$ cat src/rtl/updown_count.sv
// Synchronous WIDTH-bit up/down counter with enable.
// The count register drives out_data directly, so no input reaches the output combinationally.
module updown_count #(
    parameter int unsigned WIDTH = 16
) (
    input  logic             clk,
    input  logic             reset,
    input  logic             en,
    input  logic             up,
    output logic [WIDTH-1:0] out_data
);

    logic [WIDTH-1:0] r_count;
    logic [WIDTH-1:0] w_count_next;

    // Unsigned modulo-2^WIDTH stepping; wrap in both directions is intentional.
    always_comb begin
        w_count_next = r_count;
        if (en) begin
            if (up) begin
                w_count_next = r_count + WIDTH'(1);
            end else begin
                w_count_next = r_count - WIDTH'(1);
            end
        end
    end

    always_ff @(posedge clk) begin
        if (reset) begin
            r_count <= '0;
        end else begin
            r_count <= w_count_next;
        end
    end

    assign out_data = r_count;

endmodule

$ cat config.mk
export PLATFORM = ihp-sg13g2
export DESIGN_NAME = updown_count
export DESIGN_NICKNAME = d
export VERILOG_FILES = /design/src/rtl/updown_count.sv
export SDC_FILE = /design/constraint.sdc
export NUM_CORES = 1
export LEC_CHECK = 0
export BUFFER_PORTS_ARGS = -buffer_cell sg13g2_buf_1
export CAP_MARGIN = 5
export CORE_UTILIZATION = 41
export CTS_CLUSTER_DIAMETER = 150
export DETAILED_ROUTE_END_ITERATION = 7
export PLACE_DENSITY_LB_ADDON = 0.15
export SYNTH_ARGS = -nofsm -noshare
export SYNTH_HDL_FRONTEND = slang
export SYNTH_SLANG_ARGS = --single-unit
$ cat constraint.sdc
create_clock -name clk -period 1.1 [get_ports clk]
set_input_delay 0.22 -clock clk [delete_from_list [all_inputs] [get_ports clk]]
set_output_delay 0.22 -clock clk [all_outputs]
set_load 0.02 [all_outputs]
# After elaboration in Yosys (flattened, before gate mapping)
# Index checks and enable logic that the tools add are counted.
[word_totals]
reg_bits = 16
in_bits = 4
out_inout_bits = 16
wordCells = 4
[op_classes]
n_addsub = 2
n_mux = 1
[op_table]
columns = ["operator", "count"]
rows = [
  ["$add A16 B1 Y16 const B", 1],
  ["$mux W16", 1],
  ["$sub A16 B1 Y16 const B", 1],
]

# Depth between registers and ports, before layout
# Gate-level depths: netlist of the first run.
[logic_depth]
word_depth = 2
mapped_depth = 6
ltp_nobuf = 5

# Worst setup path before layout of the first run
# OpenSTA, ideal clock, no wires.
[synth_timing]
path_kind = "reg-to-reg"
startpoint = "register r_count[0], in the netlist out_data[0]"
endpoint = "register r_count[15], in the netlist out_data[15]"
setup_ns = 0.126
arrival_ns = 1.128
required_time_ns = 0.974
slack_ns = -0.154
path_stages_with_launch = 7
path_buffers = 1
synth_period_minus_slack_ns = 1.254
path_cell_list = "dfrbpq_1 buf_8 nand4_1 nor4_2 nand3_1 and3_1 nor3_2"
[synth_via]
elab_chain_len = 2
elab_cells_between_ends = 3
classes_between = "2 x add/sub; 1 x mux"
[synth_rtl]
columns = ["element", "line", "text"]
rows = [
  ["from (decl)", "13", "logic [WIDTH-1:0] r_count;"],
  ["from (signal assigned)", "32", "r_count <= w_count_next;"],
  ["$sub A16 B1 Y16 or $add A16 B1 Y16 (tied branches)", "23, 21", ""],
  ["$mux W16 *", "20", "if (up) begin"],
]
# Mark *: on every way between the ends. The rest lies on a longest branch, timed or not.
# A chain may end at the register's enable or synchronous reset.

# Worst setup path in the final report of the first run
[layout_timing]
startpoint = "register r_count[1], in the netlist out_data[1]"
endpoint = "register r_count[9], in the netlist out_data[9]"
# Same word-level chain as after synthesis.

==> results of run 1 <==
==> timing repair <==
item                                   CTS  global route
setup buffers                            1             1
cloned                                   0             0
pin swaps                                6            12
endpoints found under the hold margin    0             0
resized for setup                        1             3
setup endpoints to repair                2             9
==> critical path, stage by stage, from the launching register on <==
cell and delay (ns):
dfrbpq_2 0.21, or4_1 0.27, buf_1 0.09, nor4_1 0.15
o21ai_1 0.10, xor2_1 0.11, nor2_1 0.06
==> placed cells by master, fill, tap and decap left out, types with 3 or more instances in the layout <==
| master | instances |
|---|---|
| and2_1 | 4 |
| tiehi | 16 |
| nor3_1 | 5 |
| nor2_1 | 18 |
| inv_1 | 6 |
| and3_1 | 3 |
| a21oi_1 | 4 |
| nand3_1 | 6 |
| buf_2 | 6 |
| xor2_1 | 7 |
| or2_1 | 3 |
| nand4_1 | 4 |
| dfrbpq_2 | 5 |
| a21o_1 | 3 |
| a22oi_1 | 3 |
| buf_1 | 52 |
| o21ai_1 | 7 |
| xnor2_1 | 7 |
| dfrbpq_1 | 11 |
==> worst max path at each step <==
stage / start / endpoint / cells past startpoint
after CTS: out_data[0] / out_data[11] / 5
after global routing: out_data[1] / out_data[11] / 5
final: out_data[1] / out_data[9] / 6
after global placement: up / out_data[6] / 7
after detailed placement: up / out_data[6] / 7
after floorplan: out_data[0] / out_data[11] / 6
==> cell families after synthesis <==
group,count (synthesis),synth area share [%]
mux,1,0.934
other cells,1,0.374
compound gates,18,9.52
buf+inv,13,6.82
simple gates,62,31.6
flops,16,40.3
xor+xnor,14,10.5
==> power breakdown <==
part           switching (mW)  internal [mW]
combinational           0.224          0.172
sequential             0.0398          0.881
clock                   0.142          0.120
total                   0.406           1.17
==> cell type report <==
class	count	area (sq um)
repair buffers	50	365
tie cells	16	116
flip-flops and latches	16	793
multi-input cells	95	1040
fillers	260	1970
clock buffers	8	67.1
inverters	6	32.7
==> layer usage <==
layer   track usage, %  vias up
Metal1               -      562
Metal2            13.1      438
Metal3            8.21       23
Metal4               0        0
Metal5               0        -
==> metrics by stage <==
stage	total power, mW	TNS (ns)	hold WS [ns]	worst slack (ns)
after global routing	1.67	-0.485	0.363	-0.0914
final	1.58	-0.00853	0.334	-0.00853
after CTS	1.58	-0.00670	0.349	-0.00670
after floorplan	1.21	-0.241	0.352	-0.0745
after global placement	1.31	-0.138	0.326	-0.0439
after detailed placement	1.32	-0.233	0.332	-0.0512
==> qor.csv, run 1 <==
stage,metric,value,unit
synth,dominant cell type by area after synthesis,dfrbpq_1,
synth,post-synthesis cell type count,32,
synth,register area share after synthesis,40.3,%
global_route,first-pass GRT wire length,6050,um
critical_path,Crit Path Class,register to register,
timing,Final Skew,0.00337,ns
clocking,"Hold-fix buffers, CTS",0,
timing,Slew headroom,91.0,%
floorplanning,num ports,20,
power_and_ir_drop,pwr/cell area,654,nW/um^2
synth,synth cell count leaders,"19 x nor2_1, 16 x dfrbpq_1, 7 x o21ai_1, 7 x xnor2_1, 7 x xor2_1",
floorplanning,tap cells,0,
floorplanning,Die ar.,10800,sq um
clocking,Clock Pin Slew Worst Setup and Hold Paths,0.05,ns
synth,register bit total from synthesis,16,
critical_path,Crit Reg-Reg Startpoint,out_data[1],
clocking,Sink Count,16,
floorplanning,Die Ht,104,um
synth,"count leader, synth",nor2_1,
worst_hold_path,Hold Path Class,register to register,
floorplanning,Initial Util,44.4,%
synth,Gate Count Post-Synth,125,
routing,final WL,3700,um
routing,DR pass1 iterations,4,
critical_path,Setup crit end kind,register,
routing,"antenna viol nets, final",0,
flow_run,Max-Cap Viols,0,
synth,Mapped Area,1940,sq um
cells_and_area,layout cell share with drive strength beyond 1,10.5,%
cells_and_area,Nets,194,
critical_path,maximum net fanout on the critical path,5,
placed_design,GP Congestion,0.458,
cells_and_area,Post-Layout Cell Count,191,
synth,Syn. warnings,1,
synth,syn_area_per_cell,15.5,sq um
timing,worst slew pin tran,0.227,ns
floorplanning,Core Region,4380,sq um
cells_and_area,"Design Area, Final",2410,sq um
critical_path,Worst R2R Path Depth,6,
power_and_ir_drop,Lkg Pwr,129,nW
placed_design,Post-DP HPWL,2900,um
routing,highest metal used,Metal4,
worst_hold_path,hold path start,out_data[3],
clocking,CTS buffer count,5,
cells_and_area,flip-flop count of the largest register after layout,16,
global_route,initial antenna violation count,0,
critical_path,r2r setup slk,-0.009,ns
timing,setup ws final,-0.00853,ns
routing,DR vias/cell,5.36,
global_route,total track usage,5.18,%
placed_design,Buffers on Ports,19,
clocking,Clock Latency Late Sink,0.19,ns
timing,final worst-path cycle share,101,%
critical_path,"Arr. time, crit path",1.18,ns
cells_and_area,diode count,0,
routing,Routed Metal3 length,1570,um
floorplanning,Row Count,17,
timing,Final Hold Fails,0,
synth,Area contributors post-synth,"dfrbpq_1 40%, nor2_1 7.1%, xnor2_1 5.2%",
clocking,Max clock buf depth,2,
floorplanning,Die Width,104,um
worst_hold_path,hold depth,2,
cells_and_area,fin util,55.1,%
worst_hold_path,worst hold path endpoint,out_data[3],
routing,via count,1023,
power_and_ir_drop,Worst VDD drop,3.04,mV
clocking,CTS root buffer,buf_2,
timing,RSZ-0062 raised after global routing,yes,
placed_design,post-placement cell count,181,
outcome,failing checks,setup timing,
outcome,outcome,"complete, but fails checks",
critical_path,worst reg2reg path endpoint,out_data[9],
timing,Slew Limit Fails,0,
clocking,CTS tree,done,
routing,drt first-iter violations,47,
timing,max-fanout violation count,0,
timing,Max Clk Rate,902,MHz
timing,Final setup viols,1,
routing,Residual DRC,0,
clocking,H-tree levels,2,
global_route,vias in the first global route,1044,
routing,wire length on Metal2,2020,um
synth,Yosys top cell area share,40.3,%
cells_and_area,area growth from synthesis to layout,24.3,%
routing,DR WL Metal4,104,um
timing,Final min period,1.11,ns
routing,wire length per cell,19.4,um
global_route,Overflow after GRT,0,
critical_path,startpoint type of the worst setup path,register,
synth,ys flop type,dfrbpq_1,
placed_design,Area after DPL,2320,sq um
global_route,largest net degree at the start of global routing,9,
critical_path,CP required,1.17,ns
(Power assumes the default switching activity.)
==> run 2: changes to the inputs <==
- CORE_AREA: unset -> 18 18 81 84
- CORE_UTILIZATION: 41 -> unset
- DIE_AREA: unset -> 0 0 99 102
==> run 2 against run 1 <==
Net effect:
- maximum frequency down 2.5%
- clock skew fell by 0.0013 ns
- combinational power increased by 2%
- worst setup slack got worse by 0.028 ns
- count of clock-buffer cells in the layout is the same
- the flow still finishes with violations (setup timing)
==> qor.csv, run 2 (synthesis results as in run 1) <==
stage,metric,value,unit,change
outcome,outcome,"complete, but fails checks",,
outcome,failing checks,setup timing,,
global_route,total track usage,5.77,%,+0.59 points
routing,via count,1037,,+1.4%
cells_and_area,layout cell share with drive strength beyond 1,14.7,%,+4.2 points
floorplanning,Die Ht,102,um,-1.8%
clocking,Clock Latency Late Sink,0.19,ns,about the same
critical_path,Setup crit end kind,register,,
routing,Residual DRC,0,,unchanged
global_route,initial antenna violation count,0,,unchanged
cells_and_area,Nets,194,,unchanged
floorplanning,num ports,20,,unchanged
floorplanning,Row Count,17,,unchanged
routing,drt first-iter violations,96,,+100%
cells_and_area,diode count,0,,unchanged
clocking,CTS buffer count,5,,unchanged
critical_path,CP required,1.17,ns,about the same
critical_path,startpoint type of the worst setup path,register,,
timing,Final Skew,0.00202,ns,-0.00135 ns
clocking,CTS root buffer,buf_2,,
timing,final worst-path cycle share,103,%,+2.6 points
global_route,largest net degree at the start of global routing,9,,unchanged
cells_and_area,Post-Layout Cell Count,191,,unchanged
routing,DR vias/cell,5.43,,+1.4%
power_and_ir_drop,Pwr Total,1.59,mW,+0.52%
global_route,Overflow after GRT,0,,unchanged
routing,wire length per cell,19.7,um,+1.9%
cells_and_area,area growth from synthesis to layout,26.0,%,
power_and_ir_drop,Lkg Pwr,105,nW,-18%
clocking,Clock Pin Slew Worst Setup and Hold Paths,0.05,ns,about the same
critical_path,"Arr. time, crit path",1.20,ns,+0.02 ns
cells_and_area,"Design Area, Final",2450,sq um,+1.4%
flow_run,Max-Cap Viols,0,,unchanged
routing,DR pass1 iterations,4,,unchanged
clocking,Sink Count,16,,unchanged
floorplanning,tap cells,0,,unchanged
timing,Slew Limit Fails,0,,unchanged
critical_path,Crit Path Class,register to register,,
cells_and_area,most frequent cells in the layout,"48 x buf_1, 18 x nor2_1, 16 x tiehi, 10 x buf_2, 10 x dfrbpq_1",,
routing,"antenna viol nets, final",0,,unchanged
clocking,Max clock buf depth,2,,unchanged
clocking,H-tree levels,2,,unchanged
routing,final WL,3770,um,+1.9%
floorplanning,Die ar.,10100,sq um,-6.4%
timing,Final setup viols,2,,+1
placed_design,post-placement cell count,178,,-1.7%
placed_design,GP Congestion,0.456,,-0.41%
timing,setup ws final,-0.0367,ns,-0.0282 ns
floorplanning,Die Width,99,um,-4.7%
critical_path,Worst R2R Path Depth,5,,-1
timing,Final Hold Fails,0,,unchanged
worst_hold_path,Hold Path Class,register to register,,
placed_design,Area after DPL,2300,sq um,-0.78%
cells_and_area,flip-flop count of the largest register after layout,16,,unchanged
clocking,CTS tree,done,,
critical_path,maximum net fanout on the critical path,4,,-1
worst_hold_path,hold depth,3,,+1
timing,RSZ-0062 raised after global routing,yes,,
timing,Max Clk Rate,880,MHz,-2.5%
power_and_ir_drop,Worst VDD drop,3.60,mV,+18%
power_and_ir_drop,pwr/cell area,649,nW/um^2,-0.82%
global_route,first-pass GRT wire length,6430,um,+6.3%
floorplanning,Initial Util,48.5,%,+4.1 points
timing,worst slew pin tran,0.175,ns,-0.0521 ns
global_route,vias in the first global route,1063,,+1.8%
timing,max-fanout violation count,0,,unchanged
placed_design,Post-DP HPWL,2930,um,+1.2%
timing,Slew headroom,93.0,%,+2.1 points
timing,Final min period,1.14,ns,+0.0282 ns
floorplanning,Core Region,4010,sq um,-8.5%
cells_and_area,"most common cell after layout, fill and taps aside",buf_1,,
placed_design,Buffers on Ports,19,,unchanged
[run 2: final cells by class]
| type | count | area (sq um) |
|---|---|---|
| fillers | 229 | 1560 |
| multi-input cells | 95 | 1070 |
| flip-flops and latches | 16 | 795 |
| repair buffers | 50 | 372 |
| tie cells | 16 | 116 |
| clock buffers | 8 | 67.1 |
| inverters | 6 | 32.7 |
[run 2: report_power, final]
| part | internal, mW | total (mW) | switching [mW] |
|---|---|---|---|
| clock | 0.120 | 0.259 | 0.138 |
| combinational | 0.174 | 0.404 | 0.230 |
| sequential | 0.883 | 0.925 | 0.0425 |
[run 2: worst max-delay path, stage by stage, from the launching register on]
cell and delay (ns):
dfrbpq_2 0.21, or4_2 0.28, o21ai_1 0.13, nand4_1 0.21, and3_1 0.13, nor3_2 0.06
[run 2: worst paths after layout]
kind,startpoint,end,slack [ns]
setup / recovery,out_data[0],out_data[15],-0.04
hold / removal,out_data[15],out_data[15],0.35
setup reg to reg,out_data[0],out_data[15],-0.04
hold reg to reg,out_data[15],out_data[15],0.35
[run 2: timing repair]
item / in CTS / in global routing
setup endpoints to repair: 2 / 9
gates resized for setup: 1 / 9
setup buffers: 1 / 4
pin swaps: 6 / 12
hold buffers: 0 / 0
[run 2: per-stage QoR]
| stage | setup WS, ns | util [%] | setup TNS (ns) | hold WS, ns |
|---|---|---|---|---|
| final | -0.0367 | 61.0 | -0.0384 | 0.348 |
| after global routing | -0.105 | 61.0 | -0.411 | 0.380 |
| after CTS | -0.00851 | 59.4 | -0.0167 | 0.358 |
| after detailed placement | -0.0945 | 57.3 | -0.157 | 0.340 |
| after global placement | -0.0849 | 57.3 | -0.0974 | 0.331 |
| after floorplan | -0.0745 | - | -0.241 | 0.352 |
[run 2: metal layers]
| layer | share of wire [%] | routed length (um) | track usage [%] |
|---|---|---|---|
| Metal2 | 55 | 2060 | 15.0 |
| Metal3 | 41 | 1560 | 8.62 |
| Metal5 | 0 | 0 | 0 |
| Metal4 | 4.0 | 152 | 0.0470 |
